The PDK used here is IHP SG13G2 with a modified .lib file: the timing, capacitance and power values were changed, while the .lef, .gds and wire RC files are unchanged. All results below are for the modified .lib, and differ from what the original PDK gives.

<file path="src/rtl/tblink_rpc_invoke_initiator_if.sv">
// Handshake bundle for the TbLink RPC invoke initiator: user request/completion
// channels, endpoint invoke/response channels and status outputs.
interface tblink_rpc_invoke_initiator_if #(
    parameter int unsigned ID_W     = 4,
    parameter int unsigned METHOD_W = 8,
    parameter int unsigned PARAM_W  = 64,
    parameter int unsigned RET_W    = 64
);
    logic                req_valid;
    logic                req_ready;
    logic [METHOD_W-1:0] req_method;
    logic [PARAM_W-1:0]  req_params;
    logic [ID_W-1:0]     req_call_id;

    logic                inv_valid;
    logic                inv_ready;
    logic [ID_W-1:0]     inv_call_id;
    logic [METHOD_W-1:0] inv_method;
    logic [PARAM_W-1:0]  inv_params;

    logic                rsp_valid;
    logic                rsp_ready;
    logic [ID_W-1:0]     rsp_call_id;
    logic [RET_W-1:0]    rsp_retval;

    logic                done_valid;
    logic                done_ready;
    logic [ID_W-1:0]     done_call_id;
    logic [RET_W-1:0]    done_retval;

    logic [ID_W:0]       outstanding;
    logic                err_unknown_id;

    modport master (
        input  req_valid, req_method, req_params,
        output req_ready, req_call_id,
        output inv_valid, inv_call_id, inv_method, inv_params,
        input  inv_ready,
        input  rsp_valid, rsp_call_id, rsp_retval,
        output rsp_ready,
        output done_valid, done_call_id, done_retval,
        input  done_ready,
        output outstanding, err_unknown_id
    );

    modport slave (
        output req_valid, req_method, req_params,
        input  req_ready, req_call_id,
        input  inv_valid, inv_call_id, inv_method, inv_params,
        output inv_ready,
        output rsp_valid, rsp_call_id, rsp_retval,
        input  rsp_ready,
        input  done_valid, done_call_id, done_retval,
        output done_ready,
        input  outstanding, err_unknown_id
    );
endinterface

</file>
<file path="src/rtl/tblink_rpc_invoke_initiator.sv">
// TbLink RPC invoke initiator: allocates call ids, forwards invokes to the endpoint
// and matches out-of-order responses back to user completions.
module tblink_rpc_invoke_initiator #(
    parameter int unsigned ID_W     = 4,
    parameter int unsigned METHOD_W = 8,
    parameter int unsigned PARAM_W  = 64,
    parameter int unsigned RET_W    = 64
) (
    input logic                          clock,
    input logic                          reset_n,
    tblink_rpc_invoke_initiator_if.master bus
);
    localparam int unsigned NumIds = 2 ** ID_W;
    localparam logic [ID_W:0] CntOne = {{ID_W{1'b0}}, 1'b1};

    typedef enum logic {StEmpty, StFull} inv_state_e;

    inv_state_e          inv_state_q, inv_state_d;
    logic [ID_W-1:0]     inv_id_q, inv_id_d;
    logic [METHOD_W-1:0] inv_method_q, inv_method_d;
    logic [PARAM_W-1:0]  inv_params_q, inv_params_d;

    logic [NumIds-1:0]   busy_q, busy_d;
    logic [ID_W:0]       outstanding_q, outstanding_d;

    logic                done_valid_q, done_valid_d;
    logic [ID_W-1:0]     done_id_q, done_id_d;
    logic [RET_W-1:0]    done_ret_q, done_ret_d;
    logic                err_q, err_d;

    logic [ID_W-1:0]     free_id;
    logic                any_free;
    logic                inv_valid, inv_drain, req_ready, req_fire;
    logic                rsp_ready, rsp_fire, rsp_known, rsp_hit;

    // Lowest free id, from the registered bitmap so a same-cycle release is not reused.
    always_comb begin
        free_id  = '0;
        any_free = 1'b0;
        for (int i = 0; i < NumIds; i++) begin
            if (!any_free && !busy_q[i]) begin
                free_id  = ID_W'(i);
                any_free = 1'b1;
            end
        end
    end

    assign inv_valid = (inv_state_q == StFull);
    assign inv_drain = inv_valid && bus.inv_ready;
    assign req_ready = any_free && (!inv_valid || bus.inv_ready);
    assign req_fire  = bus.req_valid && req_ready;
    assign rsp_ready = !done_valid_q || bus.done_ready;
    assign rsp_fire  = bus.rsp_valid && rsp_ready;
    assign rsp_known = busy_q[bus.rsp_call_id];
    assign rsp_hit   = rsp_fire && rsp_known;

    always_comb begin
        inv_state_d  = inv_state_q;
        inv_id_d     = inv_id_q;
        inv_method_d = inv_method_q;
        inv_params_d = inv_params_q;
        case (inv_state_q)
            StEmpty: if (req_fire) inv_state_d = StFull;
            StFull:  if (inv_drain && !req_fire) inv_state_d = StEmpty;
            default: inv_state_d = StEmpty;
        endcase
        if (req_fire) begin
            inv_id_d     = free_id;
            inv_method_d = bus.req_method;
            inv_params_d = bus.req_params;
        end
    end

    // Allocate and release never target the same id: one is free, the other busy.
    always_comb begin
        busy_d = busy_q;
        if (req_fire) busy_d[free_id] = 1'b1;
        if (rsp_hit)  busy_d[bus.rsp_call_id] = 1'b0;
        case ({req_fire, rsp_hit})
            2'b10:   outstanding_d = outstanding_q + CntOne;
            2'b01:   outstanding_d = outstanding_q - CntOne;
            default: outstanding_d = outstanding_q;
        endcase
    end

    always_comb begin
        done_valid_d = done_valid_q;
        done_id_d    = done_id_q;
        done_ret_d   = done_ret_q;
        if (done_valid_q && bus.done_ready) done_valid_d = 1'b0;
        if (rsp_hit) begin
            done_valid_d = 1'b1;
            done_id_d    = bus.rsp_call_id;
            done_ret_d   = bus.rsp_retval;
        end
        err_d = rsp_fire && !rsp_known;
    end

    always_ff @(posedge clock) begin
        if (!reset_n) begin
            inv_state_q   <= StEmpty;
            inv_id_q      <= '0;
            inv_method_q  <= '0;
            inv_params_q  <= '0;
            busy_q        <= '0;
            outstanding_q <= '0;
            done_valid_q  <= 1'b0;
            done_id_q     <= '0;
            done_ret_q    <= '0;
            err_q         <= 1'b0;
        end else begin
            inv_state_q   <= inv_state_d;
            inv_id_q      <= inv_id_d;
            inv_method_q  <= inv_method_d;
            inv_params_q  <= inv_params_d;
            busy_q        <= busy_d;
            outstanding_q <= outstanding_d;
            done_valid_q  <= done_valid_d;
            done_id_q     <= done_id_d;
            done_ret_q    <= done_ret_d;
            err_q         <= err_d;
        end
    end

    assign bus.req_ready      = req_ready;
    assign bus.req_call_id    = free_id;
    assign bus.inv_valid      = inv_valid;
    assign bus.inv_call_id    = inv_id_q;
    assign bus.inv_method     = inv_method_q;
    assign bus.inv_params     = inv_params_q;
    assign bus.rsp_ready      = rsp_ready;
    assign bus.done_valid     = done_valid_q;
    assign bus.done_call_id   = done_id_q;
    assign bus.done_retval    = done_ret_q;
    assign bus.outstanding    = outstanding_q;
    assign bus.err_unknown_id = err_q;
endmodule

</file>
<file path="src/flat_wrapper.sv">
// flat-port wrapper written by rule: the top's interface ports become plain ports
module tblink_rpc_invoke_initiator_flat 
#(
    parameter int unsigned ID_W     = 4,
    parameter int unsigned METHOD_W = 8,
    parameter int unsigned PARAM_W  = 64,
    parameter int unsigned RET_W    = 64
)
  (clock, reset_n, bus_req_valid, bus_req_method, bus_req_params, bus_req_ready, bus_req_call_id, bus_inv_valid, bus_inv_call_id, bus_inv_method, bus_inv_params, bus_inv_ready, bus_rsp_valid, bus_rsp_call_id, bus_rsp_retval, bus_rsp_ready, bus_done_valid, bus_done_call_id, bus_done_retval, bus_done_ready, bus_outstanding, bus_err_unknown_id);
  tblink_rpc_invoke_initiator_if #(.ID_W(ID_W), .METHOD_W(METHOD_W), .PARAM_W(PARAM_W), .RET_W(RET_W)) bus_i ();
  input logic clock;
  input logic reset_n;
  input wire logic [$bits(bus_i.req_valid)-1:0] bus_req_valid;
  input wire logic [$bits(bus_i.req_method)-1:0] bus_req_method;
  input wire logic [$bits(bus_i.req_params)-1:0] bus_req_params;
  output wire logic [$bits(bus_i.req_ready)-1:0] bus_req_ready;
  output wire logic [$bits(bus_i.req_call_id)-1:0] bus_req_call_id;
  output wire logic [$bits(bus_i.inv_valid)-1:0] bus_inv_valid;
  output wire logic [$bits(bus_i.inv_call_id)-1:0] bus_inv_call_id;
  output wire logic [$bits(bus_i.inv_method)-1:0] bus_inv_method;
  output wire logic [$bits(bus_i.inv_params)-1:0] bus_inv_params;
  input wire logic [$bits(bus_i.inv_ready)-1:0] bus_inv_ready;
  input wire logic [$bits(bus_i.rsp_valid)-1:0] bus_rsp_valid;
  input wire logic [$bits(bus_i.rsp_call_id)-1:0] bus_rsp_call_id;
  input wire logic [$bits(bus_i.rsp_retval)-1:0] bus_rsp_retval;
  output wire logic [$bits(bus_i.rsp_ready)-1:0] bus_rsp_ready;
  output wire logic [$bits(bus_i.done_valid)-1:0] bus_done_valid;
  output wire logic [$bits(bus_i.done_call_id)-1:0] bus_done_call_id;
  output wire logic [$bits(bus_i.done_retval)-1:0] bus_done_retval;
  input wire logic [$bits(bus_i.done_ready)-1:0] bus_done_ready;
  output wire logic [$bits(bus_i.outstanding)-1:0] bus_outstanding;
  output wire logic [$bits(bus_i.err_unknown_id)-1:0] bus_err_unknown_id;
  assign bus_i.req_valid = bus_req_valid;
  assign bus_i.req_method = bus_req_method;
  assign bus_i.req_params = bus_req_params;
  assign bus_req_ready = bus_i.req_ready;
  assign bus_req_call_id = bus_i.req_call_id;
  assign bus_inv_valid = bus_i.inv_valid;
  assign bus_inv_call_id = bus_i.inv_call_id;
  assign bus_inv_method = bus_i.inv_method;
  assign bus_inv_params = bus_i.inv_params;
  assign bus_i.inv_ready = bus_inv_ready;
  assign bus_i.rsp_valid = bus_rsp_valid;
  assign bus_i.rsp_call_id = bus_rsp_call_id;
  assign bus_i.rsp_retval = bus_rsp_retval;
  assign bus_rsp_ready = bus_i.rsp_ready;
  assign bus_done_valid = bus_i.done_valid;
  assign bus_done_call_id = bus_i.done_call_id;
  assign bus_done_retval = bus_i.done_retval;
  assign bus_i.done_ready = bus_done_ready;
  assign bus_outstanding = bus_i.outstanding;
  assign bus_err_unknown_id = bus_i.err_unknown_id;
  tblink_rpc_invoke_initiator #(.ID_W(ID_W), .METHOD_W(METHOD_W), .PARAM_W(PARAM_W), .RET_W(RET_W)) u_core (.clock(clock), .reset_n(reset_n), .bus(bus_i));
endmodule
</file>
<file path="config.mk">
export PLATFORM = ihp-sg13g2
export DESIGN_NAME = tblink_rpc_invoke_initiator_flat
export DESIGN_NICKNAME = d
export VERILOG_FILES = /design/src/rtl/tblink_rpc_invoke_initiator_if.sv /design/src/rtl/tblink_rpc_invoke_initiator.sv /design/src/flat_wrapper.sv
export SDC_FILE = /design/constraint.sdc
export NUM_CORES = 1
export LEC_CHECK = 0
export BUFFER_PORTS_ARGS = -buffer_cell sg13g2_buf_2
export CORE_MARGIN = 22
export CORE_UTILIZATION = 56
export CTS_BUF_LIST = sg13g2_buf_4 sg13g2_buf_8
export DETAILED_ROUTE_END_ITERATION = 7
export LIB_FILES = /design/modified/sg13g2_stdcell_typ_1p20V_25C.lib
export PLACE_DENSITY = 0.91
export SLEW_MARGIN = 20
export SYNTH_ARGS = -nofsm -noshare
export SYNTH_HDL_FRONTEND = slang
export SYNTH_SLANG_ARGS = --single-unit
</file>
<file path="constraint.sdc">
create_clock -name clock -period 3.9 [get_ports clock]
set_input_delay 0.78 -clock clock [delete_from_list [all_inputs] [get_ports clock]]
set_output_delay 0.78 -clock clock [all_outputs]
set_load 0.005 [all_outputs]
</file>
<file path="ihp-sg13g2_excerpts/config.mk">
# From ihp-sg13g2/config.mk (excerpt)
# A value set with ?= is a default, which the design's own settings replace.
export DONT_USE_CELLS += \
sg13g2_lgcp_1 \
sg13g2_sighold \
sg13g2_slgcp_1 \
sg13g2_dfrbp_2
export IO_PLACER_V ?= Metal2
export IO_PLACER_H ?= Metal3
export CORE_MARGIN ?= 17.5
export PLACE_DENSITY ?= 0.65
export MIN_ROUTING_LAYER    ?= Metal2
export MAX_ROUTING_LAYER    ?= Metal5
</file>
<file path="ihp-sg13g2_excerpts/tech.lef">
# From ihp-sg13g2/lef/sg13g2_tech.lef (excerpt)
LAYER Metal1
  TYPE ROUTING ;
  DIRECTION HORIZONTAL ;
  PITCH 0.42 ;
  WIDTH 0.16 ;
END Metal1
LAYER Metal2
  TYPE ROUTING ;
  DIRECTION VERTICAL ;
  PITCH 0.48 ;
  WIDTH 0.20 ;
END Metal2
LAYER Metal3
  TYPE ROUTING ;
  DIRECTION HORIZONTAL ;
  PITCH 0.42 ;
  WIDTH 0.20 ;
END Metal3
LAYER Metal4
  TYPE ROUTING ;
  DIRECTION VERTICAL ;
  PITCH 0.48 ;
  WIDTH 0.20 ;
END Metal4
LAYER Metal5
  TYPE ROUTING ;
  DIRECTION HORIZONTAL ;
  PITCH 0.42 ;
  WIDTH 0.20 ;
END Metal5
# From ihp-sg13g2/lef/sg13g2_stdcell.lef (excerpt)
SITE CoreSite
  CLASS CORE ;
  SIZE 0.48 BY 3.78 ;
END CoreSite
</file>
<file path="ihp-sg13g2_excerpts/setRC.tcl">
# From ihp-sg13g2/setRC.tcl (excerpt)
# Resistance in kohm and capacitance in pF, per um of wire. Final timing uses extracted values instead.
set_layer_rc -layer Metal2 -resistance 2.53519E-03 -capacitance 1.69121E-04
set_layer_rc -layer Metal3 -resistance 1.54329E-03 -capacitance 1.82832E-04
set_layer_rc -layer Metal4 -resistance 6.31424E-04 -capacitance 1.66454E-04
set_layer_rc -layer Metal5 -resistance 6.84051E-04 -capacitance 8.57431E-05
set_wire_rc -signal -resistance 2.07259E-03 -capacitance 1.73072E-04
set_wire_rc -clock -resistance 2.48603E-03 -capacitance 1.44812E-04
</file>
<file path="ihp-sg13g2_excerpts/modified/cells.lib">
/* Modified .lib (not the original IHP SG13G2 values) */
/* An excerpt, not the whole library; the values are the modified ones that the flow read. Cells:
   for some kinds of gate, the type with the most total area after synthesis (run 1). Some cells of
   the worst setup path after layout (run 1) are included. Delay tables are given for some arcs of
   that path, cut to the rows and columns near its slews and loads. Of an arc's conditions, only
   those that set its delay on the path are kept. The other tables are samples, cut to their first
   index points. Everything else is left out. */
/* /design/modified/sg13g2_stdcell_typ_1p20V_25C.lib (modified) */
library (sg13g2_stdcell_typ_1p20V_25C) {
  delay_model : table_lookup;
  capacitive_load_unit (1,pf);
  leakage_power_unit : "1pW";
  time_unit : "1ns";
  voltage_unit : "1V";
  input_threshold_pct_fall : 50;
  input_threshold_pct_rise : 50;
  nom_voltage : 1.2;
  output_threshold_pct_fall : 50;
  output_threshold_pct_rise : 50;
  slew_lower_threshold_pct_fall : 20;
  slew_lower_threshold_pct_rise : 20;
  slew_upper_threshold_pct_fall : 80;
  slew_upper_threshold_pct_rise : 80;
  power_lut_template (POWER_7x7ds1) {
    variable_1 : input_transition_time;
    variable_2 : total_output_net_capacitance;
  }
  lu_table_template (TIMING_DELAY_7x7ds1) {
    variable_1 : input_net_transition;
    variable_2 : total_output_net_capacitance;
  }
  power_lut_template (passive_POWER_7x1ds1) {
    variable_1 : input_transition_time;
  }
  cell (sg13g2_a21oi_1) {
    area : 9.072;
    cell_leakage_power : 49.2251;
    pin (Y) {
      direction : "output";
      function : "!((A1*A2)+B1)";
      max_capacitance : 0.3;
      timing () {
        related_pin : "A2";
        timing_sense : negative_unate;
        timing_type : combinational;
        cell_fall (TIMING_DELAY_7x7ds1) {
          index_1 ("0.0186, 0.0966");
          index_2 ("0.001, 0.0234");
          values ( \
            "0.0393538, 0.124419", \
            "0.0652727, 0.158025" \
          );
        }
      }
      internal_power () {
        related_pin : "B1";
        rise_power (POWER_7x7ds1) {
          index_1 ("0.0186, 0.0966");
          index_2 ("0.001, 0.0234");
          values ( \
            "0.0019843, 0.00238021", \
            "0.00193171, 0.00216001" \
          );
        }
      }
    }
    pin (A1) {
      direction : "input";
      capacitance : 0.00289336;
    }
    pin (A2) {
      direction : "input";
      capacitance : 0.00292751;
    }
    pin (B1) {
      direction : "input";
      capacitance : 0.00276316;
    }
  }
  cell (sg13g2_and2_1) {
    area : 9.072;
    cell_leakage_power : 97.7031;
    pin (X) {
      direction : "output";
      function : "(A*B)";
      max_capacitance : 0.3;
      timing () {
        related_pin : "A";
        timing_sense : positive_unate;
        timing_type : combinational;
        cell_rise (TIMING_DELAY_7x7ds1) {
          index_1 ("0.0186, 0.0966");
          index_2 ("0.001, 0.0234");
          values ( \
            "0.0570158, 0.116171", \
            "0.084699, 0.144691" \
          );
        }
      }
    }
    pin (A) {
      direction : "input";
      capacitance : 0.00320363;
    }
    pin (B) {
      direction : "input";
      capacitance : 0.00319551;
    }
  }
  cell (sg13g2_buf_2) {
    area : 9.072;
    cell_leakage_power : 152.498;
    pin (X) {
      direction : "output";
      function : "A";
      max_capacitance : 0.6;
      timing () {
        related_pin : "A";
        timing_sense : positive_unate;
        timing_type : combinational;
        cell_rise (TIMING_DELAY_7x7ds1) {
          index_1 ("0.0186, 0.0966, 0.174");
          index_2 ("0.001, 0.0468");
          values ( \
            "0.0403692, 0.0908654", \
            "0.067326, 0.118601", \
            "0.0847678, 0.137109" \
          );
        }
      }
    }
    pin (A) {
      direction : "input";
      capacitance : 0.00280261;
    }
  }
  cell (sg13g2_dfrbpq_1) {
    area : 48.9888;
    cell_leakage_power : 275.679;
    pin (Q) {
      direction : "output";
      function : "IQ";
      max_capacitance : 0.3;
      timing () {
        related_pin : "CLK";
        timing_sense : non_unate;
        timing_type : rising_edge;
        cell_rise (TIMING_DELAY_7x7ds1) {
          index_1 ("0.0186, 0.0966");
          index_2 ("0.001, 0.0234, 0.039");
          values ( \
            "0.137555, 0.194969, 0.233087", \
            "0.170617, 0.228538, 0.266758" \
          );
        }
      }
    }
    pin (CLK) {
      direction : "input";
      capacitance : 0.0026035;
      internal_power () {
        rise_power (passive_POWER_7x1ds1) {
          index_1 ("0.0186, 0.0966");
          values ( \
            "0.0082851, 0.00799537" \
          );
        }
      }
    }
    pin (D) {
      direction : "input";
      capacitance : 0.00133444;
    }
    pin (RESET_B) {
      direction : "input";
      capacitance : 0.00478146;
    }
    ff (IQ,IQN) {
      clear : "RESET_B'";
      clocked_on : "CLK";
      next_state : "D";
    }
  }
  cell (sg13g2_inv_1) {
    area : 5.4432;
    cell_leakage_power : 24.5712;
    pin (Y) {
      direction : "output";
      function : "!(A)";
      max_capacitance : 0.3;
      timing () {
        related_pin : "A";
        timing_sense : negative_unate;
        timing_type : combinational;
        cell_rise (TIMING_DELAY_7x7ds1) {
          index_1 ("0.0186, 0.0966, 0.174");
          index_2 ("0.001, 0.0234");
          values ( \
            "0.0148066, 0.0611258", \
            "0.02868, 0.0917129", \
            "0.0356107, 0.115942" \
          );
        }
      }
    }
    pin (A) {
      direction : "input";
      capacitance : 0.00378503;
    }
  }
  cell (sg13g2_mux2_1) {
    area : 18.144;
    cell_leakage_power : 197.071;
    pin (X) {
      direction : "output";
      function : "(!S*A0)+(S*A1)";
      max_capacitance : 0.3;
      timing () {
        related_pin : "S";
        timing_sense : negative_unate;
        timing_type : combinational;
        when : "(A0 * !A1)";
        cell_fall (TIMING_DELAY_7x7ds1) {
          index_1 ("0.0966, 0.174");
          index_2 ("0.001, 0.0234, 0.039");
          values ( \
            "0.165112, 0.228477, 0.263276", \
            "0.185535, 0.248787, 0.283729" \
          );
        }
      }
    }
    pin (A0) {
      direction : "input";
      capacitance : 0.00342008;
    }
    pin (A1) {
      direction : "input";
      capacitance : 0.00354807;
    }
    pin (S) {
      direction : "input";
      capacitance : 0.00621188;
    }
  }
  cell (sg13g2_nand2_1) {
    area : 7.2576;
    cell_leakage_power : 38.9979;
    pin (Y) {
      direction : "output";
      function : "!(A*B)";
      max_capacitance : 0.3;
      internal_power () {
        related_pin : "B";
        rise_power (POWER_7x7ds1) {
          index_1 ("0.0186, 0.0966, 0.174");
          index_2 ("0.001, 0.0234, 0.039");
          values ( \
            "0.0022826, 0.00245524, 0.00242636", \
            "0.00210409, 0.00229595, 0.00230203", \
            "0.00224022, 0.00222379, 0.00226721" \
          );
        }
      }
    }
    pin (A) {
      direction : "input";
      capacitance : 0.00354969;
    }
    pin (B) {
      direction : "input";
      capacitance : 0.00366309;
    }
  }
  cell (sg13g2_nand2b_1) {
    area : 9.072;
    pin (Y) {
      direction : "output";
      function : "!(!A_N*B)";
      max_capacitance : 0.3;
      timing () {
        related_pin : "A_N";
        timing_sense : positive_unate;
        timing_type : combinational;
        cell_rise (TIMING_DELAY_7x7ds1) {
          index_1 ("0.0966, 0.174");
          index_2 ("0.001, 0.0234");
          values ( \
            "0.0820235, 0.145426", \
            "0.102216, 0.166198" \
          );
        }
      }
    }
    pin (A_N) {
      direction : "input";
      capacitance : 0.00275788;
    }
    pin (B) {
      direction : "input";
      capacitance : 0.00372121;
    }
  }
  cell (sg13g2_nor2_1) {
    area : 7.2576;
    cell_leakage_power : 36.4863;
    pin (Y) {
      direction : "output";
      function : "!(A+B)";
      max_capacitance : 0.3;
    }
    pin (A) {
      direction : "input";
      capacitance : 0.00407451;
    }
    pin (B) {
      direction : "input";
      capacitance : 0.00391154;
    }
  }
  cell (sg13g2_nor4_2) {
    area : 21.7728;
    pin (Y) {
      direction : "output";
      function : "!(A+B+C+D)";
      max_capacitance : 0.6;
      timing () {
        related_pin : "A";
        timing_sense : negative_unate;
        timing_type : combinational;
        cell_fall (TIMING_DELAY_7x7ds1) {
          index_1 ("0.0186, 0.0966");
          index_2 ("0.001, 0.0468, 0.078");
          values ( \
            "0.0212788, 0.0648202, 0.0923484", \
            "0.0472698, 0.101622, 0.130485" \
          );
        }
      }
    }
    pin (A) {
      direction : "input";
      capacitance : 0.0077169;
    }
    pin (B) {
      direction : "input";
      capacitance : 0.00766099;
    }
    pin (C) {
      direction : "input";
      capacitance : 0.00760056;
    }
    pin (D) {
      direction : "input";
      capacitance : 0.00741552;
    }
  }
  cell (sg13g2_o21ai_1) {
    area : 9.072;
    cell_leakage_power : 53.1888;
    pin (Y) {
      direction : "output";
      function : "!((A1+A2)*B1)";
      max_capacitance : 0.3;
      timing () {
        related_pin : "A2";
        timing_sense : negative_unate;
        timing_type : combinational;
        cell_rise (TIMING_DELAY_7x7ds1) {
          index_1 ("0.0186, 0.0966, 0.174");
          index_2 ("0.001, 0.0234, 0.039");
          values ( \
            "0.0660867, 0.244491, 0.365822", \
            "0.0993241, 0.284751, 0.406479", \
            "0.122652, 0.324078, 0.446301" \
          );
        }
      }
    }
    pin (A1) {
      direction : "input";
      capacitance : 0.00333783;
    }
    pin (A2) {
      direction : "input";
      capacitance : 0.00330719;
    }
    pin (B1) {
      direction : "input";
      capacitance : 0.00317753;
    }
  }
  cell (sg13g2_or2_1) {
    area : 9.072;
    cell_leakage_power : 93.0649;
    pin (X) {
      direction : "output";
      function : "(A+B)";
      max_capacitance : 0.3;
      timing () {
        related_pin : "A";
        timing_sense : positive_unate;
        timing_type : combinational;
        cell_rise (TIMING_DELAY_7x7ds1) {
          index_1 ("0.0186, 0.0966");
          index_2 ("0.001, 0.0234, 0.039");
          values ( \
            "0.0450934, 0.0978728, 0.132619", \
            "0.0748243, 0.128022, 0.162811" \
          );
        }
      }
    }
    pin (A) {
      direction : "input";
      capacitance : 0.00251812;
    }
    pin (B) {
      direction : "input";
      capacitance : 0.00234306;
    }
  }
  cell (sg13g2_tiehi) {
    area : 7.2576;
    cell_leakage_power : 33.6783;
    pin (L_HI) {
      direction : "output";
      function : "1";
    }
  }
  cell (sg13g2_xnor2_1) {
    area : 14.5152;
    cell_leakage_power : 140.232;
    pin (Y) {
      direction : "output";
      function : "!(A^B)";
      max_capacitance : 0.3;
      timing () {
        related_pin : "A";
        timing_sense : non_unate;
        timing_type : combinational;
        cell_rise (TIMING_DELAY_7x7ds1) {
          index_1 ("0.0186, 0.0966, 0.174");
          index_2 ("0.001, 0.0234, 0.039");
          values ( \
            "0.0538521, 0.184551, 0.273584", \
            "0.0811184, 0.216397, 0.30579", \
            "0.0980567, 0.243903, 0.334069" \
          );
        }
      }
    }
    pin (A) {
      direction : "input";
      capacitance : 0.00500339;
    }
    pin (B) {
      direction : "input";
      capacitance : 0.0045286;
    }
  }
}
</file>
Results with the modified .lib:
## Use of the excerpt's cells after synthesis (run 1)

Cells by type:

| cell type | number | area of all instances (um2) |
|---|---|---|
| dfrbpq_1 | 168 | 8230.1 |
| nand2_1 | 225 | 1633.0 |
| a21oi_1 | 163 | 1478.7 |
| nand2b_1 | 73 | 662.3 |
| buf_2 | 30 | 272.2 |
| mux2_1 | 9 | 163.3 |
| o21ai_1 | 18 | 163.3 |
| and2_1 | 14 | 127.0 |
| nor2_1 | 17 | 123.4 |
| inv_1 | 14 | 76.2 |
| nor4_2 | 3 | 65.3 |
| xnor2_1 | 2 | 29.0 |
| or2_1 | 3 | 27.2 |
| tiehi | 1 | 7.3 |
| other types (17) | 81 | 899.9 |
| total | 821 | 13958.1 |

## Worst setup path after layout (run 1), arc by arc

Loads are pin plus wire capacitance. Wire resistance can move a delay away from a plain table lookup.

| start of the path | value |
|---|---|
| path type | in2reg |
| arrival at the input port | 0.7800 ns |

Arcs:

| cell type | arc | edges | input wire delay (ns) | input transition (ns) | load capacitance (pF) | arc delay (ns) |
|---|---|---|---|---|---|---|
| buf_2 | A->X | rise->rise | 0.0001 | 0.0002 | 0.0448 | 0.0816 |
| buf_1 | A->X | rise->rise | 0.0008 | 0.0717 | 0.0502 | 0.1527 |
| mux2_1 | S->X | rise->fall | 0.0013 | 0.1506 | 0.0047 | 0.1898 |
| nor2_1 | B->Y | fall->rise | 0.0000 | 0.0387 | 0.0126 | 0.0856 |
| nor4_2 | A->Y | rise->fall | 0.0002 | 0.0935 | 0.0227 | 0.0716 |
| o21ai_1 | A2->Y | fall->rise | 0.0006 | 0.0640 | 0.0068 | 0.1323 |
| buf_1 | A->X | rise->rise | 0.0000 | 0.1177 | 0.0452 | 0.1551 |
| buf_1 | A->X | rise->rise | 0.0007 | 0.1361 | 0.0406 | 0.1496 |
| buf_1 | A->X | rise->rise | 0.0006 | 0.1230 | 0.0379 | 0.1415 |
| buf_1 | A->X | rise->rise | 0.0007 | 0.1153 | 0.0286 | 0.1216 |
| buf_1 | A->X | rise->rise | 0.0003 | 0.0884 | 0.0322 | 0.1224 |
| buf_1 | A->X | rise->rise | 0.0003 | 0.0985 | 0.0353 | 0.1316 |
| nand2b_1 | A_N->Y | rise->rise | 0.0004 | 0.1076 | 0.0038 | 0.0928 |
| a21oi_1 | A2->Y | rise->fall | 0.0000 | 0.0292 | 0.0036 | 0.0527 |

| at the end point | value |
|---|---|
| arrival | 2.4670 ns |
| required time | 4.0062 ns |
| slack | 1.5392 ns |

Results with the modified .lib:
==> flow_metrics.py, run 1 <==
metrics = {
    "outcome": {
        "outcome": "finished with violations",
        "failed_checks": "fanout limit",
    },
    "grt": {
        "grtUsageTotal": 0.1172,
        "first_global_vias": 7315,
        "grt_pass1_wl_um": 54320,
        "globalRoute.totalOverflow": 0,
        "number_of_antenna_violations_at_the_first_check_in_global_routing": 0,
        "grt_max_degree": 17,
    },
    "final_layout": {
        "insertedDiodeCount": 0,
        "stdcell_area_um2": 19080,
        "stdcell_count": 1366,
        "final_layout_size_suffix_gt1_frac": 0.2621,
        "seqCellArea_um2": 8230,
        "area_delta_synth_final_pct": 36.71,
        "layout.cells.most_common": "buf_2",
        "finalCoreUtilization": 0.7820,
        "layout.cells.most_common_list": "303 x buf_2, 225 x nand2_1, 168 x dfrbpq_1, 168 x tiehi, 163 x a21oi_1",
        "finalNetCount": 1506,
        "nFillCells": 977,
        "area_occupied_by_multi_input_gates_um2": 5035,
    },
    "synthesis": {
        "synth_cells": 821,
        "synth.ff_latch_count": 168,
        "avgSynthCellArea_um2": 17.00,
        "ys_warn_count": 1,
        "syn-cell-area_um2": 13960,
        "sequential_share_of_the_synthesized_area": 0.5896,
        "synthFlopType": "dfrbpq_1",
        "synth_cell_type_count": 31,
    },
    "run": {
        "cap_viol_max_count": 0,
    },
    "timing": {
        "report.final.setup_viol": 0,
        "fmax_mhz": 423.6,
        "fraction_of_the_cycle_the_final_worst_path_needs": 0.6053,
        "tightestPinTransition_ps": 302.7,
        "drv_slew": 0,
        "finalWorstPathRequiredPeriod_ps": 2361,
        "drv_fanout": 1,
        "setup_repair_after_global_routing_missed_its_margin": "no",
        "fin_worst_skew_ps": 6.764,
        "totalNegativeSetupSlack_ps": 0,
        "slew_headroom": 0.8793,
        "hold_viol_final": 0,
    },
    "routing": {
        "routed_via_density": 5.391,
        "vias": 7364,
        "remaining_drcs": 0,
        "drt_first_pass_iters": 4,
        "antenna_violating_nets_post_route": 0,
        "post_drt_wl_per_cell_um": 26.84,
        "routed-wl-metal4_um": 1341,
        "drt_iter0_drc": 514,
        "wirelength_um": 36660,
        "metal3RoutedLength_um": 15840,
        "metal2_length_um": 19440,
    },
    "critical_path": {
        "worstSetupEndpointType": "flip-flop",
        "critPathKind": "input pin to flip-flop",
        "crit_arrival_ps": 2470,
        "cp-start-kind": "input pin",
        "worst_ep_required_time_ps": 4010,
        "critical_path_peak_fanout": 8,
    },
    "clock_network": {
        "clock_latency_ps": 220,
        "post_cts_resize_count": 0,
        "cts_buffer_depth": 3,
        "post_cts_hold_buffer_count": 0,
        "cts.root.buffer_cell": "buf_8",
        "cts_tree": "built",
        "tritoncts_num_sinks": 168,
        "cts_max_level": 5,
        "cts_bufs_inserted": 49,
        "cts_setup_buffers": 0,
        "cts.reportedPaths.clkPinSlew_ps": 20,
    },
    "floorplanning": {
        "design.portCount": 304,
        "fp.coreArea_um2": 24400,
        "floorplan.rows": 41,
        "die_w_um": 201.9,
        "die_height_um": 201.9,
        "nWellTaps": 0,
        "dieArea_um2": 40750,
        "initial_core_utilization": 0.5721,
    },
    "placement": {
        "portBuffers": 303,
        "place_congestion": 0.6517,
        "dpl-instance-area_um2": 17880,
        "hpwl_um": 28930,
        "place_inst": 1309,
    },
    "power_and_ir_drop": {
        "irDropWorstVdd_v": 0.004844,
        "post-layout-total-power_mw": 3.416,
        "cellPowerDensity_nw_per_um2": 179.0,
        "p_leak_nw": 289.9,
    },
    "hold_path": {
        "worstHoldPathType": "flip-flop to flip-flop",
    },
}
flip-flops by register name, summed over array words and instances, names as in the netlist:
name / cells
u_core.bus.inv_call_id: 4
u_core.bus.done_valid: 1
u_core.bus.inv_valid: 1
u_core.bus.done_call_id: 4
u_core.busy_q: 16
u_core.bus.inv_method: 8
u_core.bus.outstanding: 5
u_core.bus.done_retval: 64
u_core.bus.inv_params: 64
u_core.bus.err_unknown_id: 1
cells in the mapped netlist (3+ instances only):
library cell    n  share of area
buf_4           8         0.0083
a21oi_1       163           0.11
and4_1          3         0.0031
nand2_1       225           0.12
buf_2          30          0.019
nand4_1         4         0.0031
nor3_1          5         0.0032
inv_1          14         0.0055
and2_1         14         0.0091
nand3_1         7         0.0045
or2_1           3         0.0019
nor2b_1        13         0.0084
mux2_1          9          0.012
nor4_2          3         0.0047
nor2_1         17         0.0088
buf_1          21          0.011
a221oi_1        7         0.0073
dfrbpq_1      168           0.59
nand2b_1       73          0.047
o21ai_1        18          0.012
power breakdown:
group	switching (mW)	internal, mW
Sequential	0.0359	1.83
Combinational	0.185	0.129
Clock	0.526	0.707
per-layer routing:
| metal | up-vias | share of wire | GRT usage |
|---|---|---|---|
| Metal1 | 3751 | - | - |
| Metal3 | 231 | 0.43 | 0.1787 |
| Metal5 | - | 0.0013 | 0 |
| Metal4 | 2 | 0.037 | 0.002687 |
| Metal2 | 3380 | 0.53 | 0.3017 |
cells by family (layout without fill, tap and decap cells):
logic type,count (synthesis),in the layout,share of synthesized area
AOI/OAI and AO/OA,193,193,0.1296
xor gates and xnor gates,2,2,0.002080
buffers and inverters,75,453,0.04914
DFF,168,168,0.5896
muxes,9,9,0.01170
other,1,168,0.0005200
and+or+nand+nor,373,373,0.2173
critical path, stage by stage:
cell,delay (ps)
buf_2,80
buf_1,150
mux2_1,190
nor2_1,90
nor4_2,70
o21ai_1,130
buf_1,160
buf_1,150
buf_1,140
buf_1,120
buf_1,120
buf_1,130
nand2b_1,90
a21oi_1,50
layout make-up:
type                            count  share of cell area
Tie cell                          168             0.06390
Inverter                           14            0.003994
Clock buffer                       49             0.06057
Multi-Input combinational cell    577              0.2639
Timing Repair Buffer              382              0.1741
Sequential cell                   168              0.4313
Clock inverter                      8            0.002282
path summary, 6_finish.rpt:
kind / cells after the start / end / slack [ps] / startpoint
setup / recovery: 14 / u_core.bus.done_retval[14] / 1540 / bus_rsp_call_id[1]
hold reg to reg: 2 / u_core.bus.done_retval[47] / 260 / u_core.bus.done_retval[47]
setup reg to reg: 12 / u_core.bus.done_retval[14] / 2090 / u_core.busy_q[15]
hold / removal: 2 / u_core.bus.done_retval[47] / 260 / u_core.bus.done_retval[47]
through the flow:
| stage | hold slack (ps) | worst slack [ps] |
|---|---|---|
| finish | 256.0 | 1539 |
| global route | 268.8 | 1415 |
| global placement | 249.1 | 1491 |
| floorplan | 248.1 | 2111 |
| CTS | 257.5 | 1589 |
| detailed placement | 253.2 | 1385 |
(Power assumes the default switching activity.)
==> inputs of run 2 (changes only) <==
--- a/config.mk
+++ b/config.mk
@@ -5,13 +5,14 @@
 export SDC_FILE = /design/constraint.sdc
 export NUM_CORES = 1
 export LEC_CHECK = 0
+export ABC_AREA = 1
 export BUFFER_PORTS_ARGS = -buffer_cell sg13g2_buf_2
 export CORE_MARGIN = 22
-export CORE_UTILIZATION = 56
+export CORE_UTILIZATION = 51
 export CTS_BUF_LIST = sg13g2_buf_4 sg13g2_buf_8
 export DETAILED_ROUTE_END_ITERATION = 7
 export LIB_FILES = /design/modified/sg13g2_stdcell_typ_1p20V_25C.lib
-export PLACE_DENSITY = 0.91
+export PLACE_DENSITY = 0.84
 export SLEW_MARGIN = 20
 export SYNTH_ARGS = -nofsm -noshare
 export SYNTH_HDL_FRONTEND = slang
==> constraint.sdc (replaced) <==
create_clock -name clock -period 2.3 [get_ports clock]
set_input_delay 0.46 -clock clock [delete_from_list [all_inputs] [get_ports clock]]
set_output_delay 0.46 -clock clock [all_outputs]
set_load 0.005 [all_outputs]
Results with the modified .lib:
==> run 2 against run 1 <==
The run still ends with fanout limit unresolved. Final cell count rose by 1.8%. Flip-flop and latch count unchanged. Area after synthesis is 2.0% lower. Power rose by 65%. Count of clock-buffer cells in the layout unchanged.
==> flow_metrics.py, run 2 <==
metrics = {
    "power_and_ir_drop": {
        "pwr-share-clk": 0.365,
        "cellPowerDensity_nw_per_um2": 297.9,
        "pwr-share-comb": 0.081,
        "intPower_mw": 4.465,
        "p_leak_nw": 356.7,
        "post-layout-total-power_mw": 5.653,
        "irDropWorstVdd_v": 0.002669,
        "swShare": 0.2102,
        "pwr-share-seq": 0.555,
        "power.net_switching_mw": 1.188,
    },
    "timing": {
        "setup_repair_after_global_routing_missed_its_margin": "no",
        "fraction_of_the_cycle_the_final_worst_path_needs": 0.8139,
        "fin_worst_skew_ps": 4.783,
        "finalWorstPathRequiredPeriod_ps": 1872,
        "fmax_mhz": 534.2,
        "worst_hold_slack_ps": 257.7,
        "final.setup.worst_slack_ps": 427.9,
        "drv_slew": 0,
        "slew_headroom": 0.9101,
        "hold_viol_final": 0,
        "report.final.setup_viol": 0,
        "drv_fanout": 1,
        "tightestPinTransition_ps": 225.4,
        "totalNegativeSetupSlack_ps": 0,
    },
    "final_layout": {
        "finalNetCount": 1530,
        "area_delta_synth_final_pct": 38.79,
        "finalCoreUtilization": 0.7154,
        "insertedDiodeCount": 0,
        "stdcell_area_um2": 18980,
        "final_layout_size_suffix_gt1_frac": 0.2727,
        "layout.cells.most_common_list": "323 x nor2_1, 306 x buf_2, 168 x dfrbpq_1, 168 x tiehi, 159 x nor3_1",
        "layout.cells.most_common": "nor2_1",
        "stdcell_count": 1390,
    },
    "placement": {
        "dpl-instance-area_um2": 17780,
        "pre_cts_ws_ps": 461.5,
        "portBuffers": 303,
        "place_inst": 1333,
        "hpwl_um": 27090,
        "place_congestion": 0.6079,
    },
    "floorplanning": {
        "die_w_um": 207.7,
        "die_height_um": 207.7,
        "nWellTaps": 0,
        "initial_core_utilization": 0.5155,
        "dieArea_um2": 43160,
        "fp.coreArea_um2": 26530,
        "floorplan.rows": 43,
        "design.portCount": 304,
    },
    "routing": {
        "routed-wl-metal4_um": 819,
        "metal2_length_um": 16490,
        "vias": 7042,
        "antenna_violating_nets_post_route": 0,
        "wirelength_um": 33150,
        "remaining_drcs": 0,
        "drt_iter0_drc": 289,
        "metal3RoutedLength_um": 15840,
        "routed_via_density": 5.066,
        "post_drt_wl_per_cell_um": 23.85,
        "drt_first_pass_iters": 4,
    },
    "grt": {
        "grt_max_degree": 17,
        "globalRoute.totalOverflow": 0,
        "grt-busiest-layer": "Metal2",
        "grtUsageTotal": 0.1001,
        "gr-usage-metal3": 0.1708,
        "use_metal4": 0.002609,
        "grt_pass1_wl_um": 49180,
        "first_global_vias": 7287,
        "number_of_antenna_violations_at_the_first_check_in_global_routing": 0,
        "grtUsagemetal2": 0.2340,
    },
    "hold_path": {
        "hold_path.startpoint": "u_core.bus.inv_params[11]",
        "worstHoldPathType": "flip-flop to flip-flop",
        "min_path_cells": 2,
        "min_to": "u_core.bus.inv_params[11]",
    },
    "synthesis": {
        "synth_cell_type_count": 25,
        "synth_cells": 842,
        "sequential_share_of_the_synthesized_area": 0.6019,
        "synth_area_leaders": "dfrbpq_1 60%, nor2_1 17%, nor3_1 11%",
        "avgSynthCellArea_um2": 16.24,
        "synth.most_common_cell": "nor2_1",
        "synth_largest_area_cell": "dfrbpq_1",
        "syn-cell-area_um2": 13670,
        "ys_warn_count": 1,
        "netlist_top_cells_count": "323 x nor2_1, 168 x dfrbpq_1, 159 x nor3_1",
        "synth.ff_latch_count": 168,
        "synthFlopType": "dfrbpq_1",
        "yosys.area.top_type_share": 0.6019,
    },
    "critical_path": {
        "r2r_setup_slack_ps": 510,
        "critical_path_peak_fanout": 5,
        "worstSetupEndpointType": "primary output",
        "crit_arrival_ps": 1410,
        "critical_register_to_register_path_startpoint": "u_core.busy_q[0]",
        "r2r_cells": 13,
        "cp-start-kind": "flip-flop",
        "worst_ep_required_time_ps": 1840,
        "critPathKind": "flip-flop to primary output",
        "critical_path.startpoint": "u_core.busy_q[0]",
        "crit-reg2reg-capture": "u_core.bus.inv_params[51]",
    },
    "outcome": {
        "failed_checks": "fanout limit",
        "outcome": "finished with violations",
    },
    "clock_network": {
        "cts_buffer_depth": 3,
        "tritoncts_num_sinks": 168,
        "clock_latency_ps": 210,
        "cts_max_level": 5,
        "cts.reportedPaths.clkPinSlew_ps": 20,
        "cts.root.buffer_cell": "buf_8",
        "post_cts_resize_count": 0,
        "cts_setup_buffers": 0,
        "post_cts_hold_buffer_count": 0,
        "cts_bufs_inserted": 49,
        "cts_tree": "built",
    },
    "run": {
        "cap_viol_max_count": 0,
    },
}
==> run 2: changes by cell type after synthesis, moves of 23 or more <==
cell	previous run	this run
nor3_1	5	159
nor2_1	17	323
nand2_1	225	12
buf_1	21	44
a21oi_1	163	25
nand2b_1	73	5
==> run 2: critical path, stage by stage (launching register included) <==
cell and delay, ps:
dfrbpq_1 210, nand2_2 110, nor2_2 120, nand2_2 110, nor3_2 110, nand2_1 90
nor2_1 70, a21oi_1 50, nor2b_1 70, o21ai_1 50, nand2b_1 130, buf_2 80
==> run 2: power groups by stage <==
stage	clock, mW	sequential [mW]	combinational (mW)
2_1_floorplan	0	3.15	0.226
3_3_place_gp	0	3.15	0.443
3_5_place_dp	0	3.15	0.451
4_1_cts	2.09	3.14	0.455
5_1_grt	2.21	3.14	0.509
6_report	2.06	3.14	0.456
==> run 2: logic make-up after synthesis <==
kind of cell | synth area share
compound gates | 0.03395
xor+xnor | 0.004246
buf+inv | 0.04260
flops | 0.6019
other cells | 0.0005308
simple gates | 0.3168
==> run 2: final cells by class <==
| class | count | area, um^2 |
|---|---|---|
| clock buffer | 49 | 1156 |
| clock inverter | 8 | 43.55 |
| fill | 1248 | 7550 |
| inverter | 34 | 190.5 |
| multi-input combinational | 587 | 4854 |
| sequential | 168 | 8230 |
| tie | 168 | 1219 |
| timing repair buffer | 376 | 3284 |
==> run 2: worst max path at each step <==
stage                                 to  slack (ps)
3_5_place_dp   u_core.bus.outstanding[4]         460
3_3_place_gp   u_core.bus.outstanding[4]         520
2_1_floorplan  u_core.bus.outstanding[4]         760
5_1_grt               bus_req_call_id[2]         310
6_report              bus_req_call_id[2]         430
4_1_cts               bus_req_call_id[2]         430
==> run 2: layer usage <==
metal / vias up / part of all wire
Metal1: 3793 / -
Metal2: 3117 / 0.50
Metal4: 0 / 0.025
Metal3: 132 / 0.48
Metal5: - / 0
==> inputs of run 3 (changes only) <==
==> constraint.sdc (replaced) <==
create_clock -name clock -period 1.8 [get_ports clock]
set_input_delay 0.36 -clock clock [delete_from_list [all_inputs] [get_ports clock]]
set_output_delay 0.36 -clock clock [all_outputs]
set_load 0.005 [all_outputs]
Results with the modified .lib:
==> run 3 against run 2 <==
The run still ends with fanout limit unresolved. Hold slack improved by 1.0 ps. Utilization rose by 0.61 points. Die area did not move. Power rose by 28%. Critical path depth did not move. Highest routed layer is now Metal5. Count of clock-buffer cells in the layout did not move. Via count rose by 1.6%. Sequential share of layout area fell by 0.35 points. Final cell count rose by 1.4%. Clock power rose by 28%. Clock skew barely moved. Global-route usage rose by 0.41 points.
==> flow_metrics.py, run 3 (synthesis results as in run 2) <==
metrics = {
    "outcome": {
        "outcome": "finished with violations",
        "failed_checks": "fanout limit",
    },
    "critical_path": {
        "slowest_delay_ps": 200,
        "critical_path_peak_fanout": 5,
        "crit-reg2reg-capture": "u_core.bus.outstanding[4]",
        "cp_num_cells": 11,
        "critical_path.n_buffers_inverters": 2,
        "critPathKind": "flip-flop to primary output",
        "r2r_setup_slack_ps": 180,
        "cp-start-kind": "flip-flop",
        "crit_arrival_ps": 1360,
        "critical_register_to_register_path_startpoint": "u_core.busy_q[7]",
        "critical_path.startpoint": "u_core.busy_q[7]",
        "critical_path.top_delay_family": "simple AND/OR/NAND/NOR gates",
        "worst_ep_required_time_ps": 1440,
        "cp_cell_sequence": "inv_1 > nor3_2 > nand2_2 > nor3_2 > nand2_2 > nor2_2 > a21oi_1 > nor2b_1 > o21ai_1 > nand2b_2 > buf_2",
        "crit_slowest_cell": "dfrbpq_1",
        "worstSetupEndpointType": "primary output",
        "r2r_cells": 15,
    },
    "timing": {
        "drv_fanout": 1,
        "fin_worst_skew_ps": 4.821,
        "fraction_of_the_cycle_the_final_worst_path_needs": 0.9563,
        "tightestPinTransition_ps": 196.0,
        "report.final.setup_viol": 0,
        "slew_headroom": 0.9218,
        "hold_viol_final": 0,
        "fmax_mhz": 580.9,
        "drv_slew": 0,
        "worst_hold_slack_ps": 258.7,
        "finalWorstPathRequiredPeriod_ps": 1721,
    },
    "floorplanning": {
        "fp.coreArea_um2": 26530,
        "design.portCount": 304,
        "die_height_um": 207.7,
        "die_w_um": 207.7,
        "nWellTaps": 0,
        "initial_core_utilization": 0.5155,
        "floorplan.rows": 43,
        "dieArea_um2": 43160,
    },
    "grt": {
        "grt_pass1_wl_um": 50720,
        "grt_max_degree": 17,
        "number_of_antenna_violations_at_the_first_check_in_global_routing": 0,
        "grtUsageTotal": 0.1042,
        "first_global_vias": 7459,
        "globalRoute.totalOverflow": 0,
    },
    "hold_path": {
        "min_to": "u_core.bus.inv_params[33]",
        "min_path_cells": 2,
        "hold_path.startpoint": "u_core.bus.inv_params[33]",
        "worstHoldPathType": "flip-flop to flip-flop",
    },
    "routing": {
        "wirelength_um": 34450,
        "antenna_violating_nets_post_route": 0,
        "post_drt_wl_per_cell_um": 24.45,
        "vias": 7154,
        "remaining_drcs": 0,
        "drt_iter0_drc": 321,
        "routed_via_density": 5.077,
        "drt_first_pass_iters": 4,
    },
    "clock_network": {
        "cts.root.buffer_cell": "buf_8",
        "tritoncts_num_sinks": 168,
        "cts_bufs_inserted": 49,
        "cts_buffer_depth": 3,
        "cts.reportedPaths.clkPinSlew_ps": 20,
        "clock_latency_ps": 210,
        "cts_max_level": 5,
        "cts_tree": "built",
    },
    "final_layout": {
        "layout.cells.most_common": "nor2_1",
        "finalNetCount": 1549,
        "nFillCells": 1235,
        "area_occupied_by_multi_input_gates_um2": 4866,
        "area_delta_synth_final_pct": 39.97,
        "layout.cells.most_common_list": "322 x nor2_1, 306 x buf_2, 168 x tiehi",
        "stdcell_count": 1409,
        "finalCoreUtilization": 0.7215,
        "insertedDiodeCount": 0,
        "stdcell_area_um2": 19140,
        "seqCellArea_um2": 8234,
        "final_layout_size_suffix_gt1_frac": 0.2732,
    },
    "placement": {
        "place_inst": 1346,
        "dpl-instance-area_um2": 17880,
        "place_congestion": 0.6113,
        "portBuffers": 303,
        "hpwl_um": 28170,
    },
    "power_and_ir_drop": {
        "cellPowerDensity_nw_per_um2": 377.8,
        "irDropWorstVdd_v": 0.007513,
        "p_leak_nw": 353.4,
        "post-layout-total-power_mw": 7.230,
    },
    "run": {
        "cap_viol_max_count": 0,
    },
}
-- run 3: worst max-delay path by stage --
| stage | end | slack [ps] |
|---|---|---|
| after floorplan | u_core.bus.outstanding[4] | 360 |
| after global placement | u_core.bus.outstanding[4] | 210 |
| after detailed placement | u_core.bus.outstanding[4] | 140 |
| after CTS | bus_req_call_id[2] | 20 |
| after global routing | bus_req_call_id[2] | -3 |
| final | bus_req_call_id[2] | 80 |
-- run 3: tightest hold or removal path: cells and delay by family (launching register included) --
family / cells / cell delay, ps
DFF: 1 / 150
and+or+nand+nor: 2 / 80
-- run 3: final cells by class --
class	instances	area share
clock buffers	49	0.06039
clock inverters	8	0.002275
inverters	34	0.009954
multi-input cells	587	0.2543
flip-flops and latches	168	0.4302
tie cells	168	0.06371
repair buffers	395	0.1792
-- run 3: layer usage --
layer	wire length, um	share of wire	vias up	global-route usage
Metal1	-	-	3836	-
Metal2	17440	0.51	3166	0.2468
Metal3	16080	0.47	144	0.1746
Metal4	903	0.026	8	0.003652
Metal5	37	0.0011	-	0
-- run 3: report_power, final --
group / total [mW] / internal, mW / switching (mW)
combinational: 0.594 / 0.233 / 0.362
clock: 2.63 / 1.53 / 1.09
sequential: 4.01 / 3.94 / 0.0649
-- run 3: timing repair --
item,CTS,global route
hold buffers,0,0
endpoints found under the setup margin,0,1
setup buffers,0,6
resized for setup,0,5
-- run 3: metrics by stage --
stage | setup TNS (ps) | worst slack, ps
2_1_floorplan | 0 | 355.0
3_3_place_gp | 0 | 214.6
3_5_place_dp | 0 | 138.3
4_1_cts | 0 | 18.89
5_1_grt | -2.941 | -2.941
6_report | 0 | 78.63
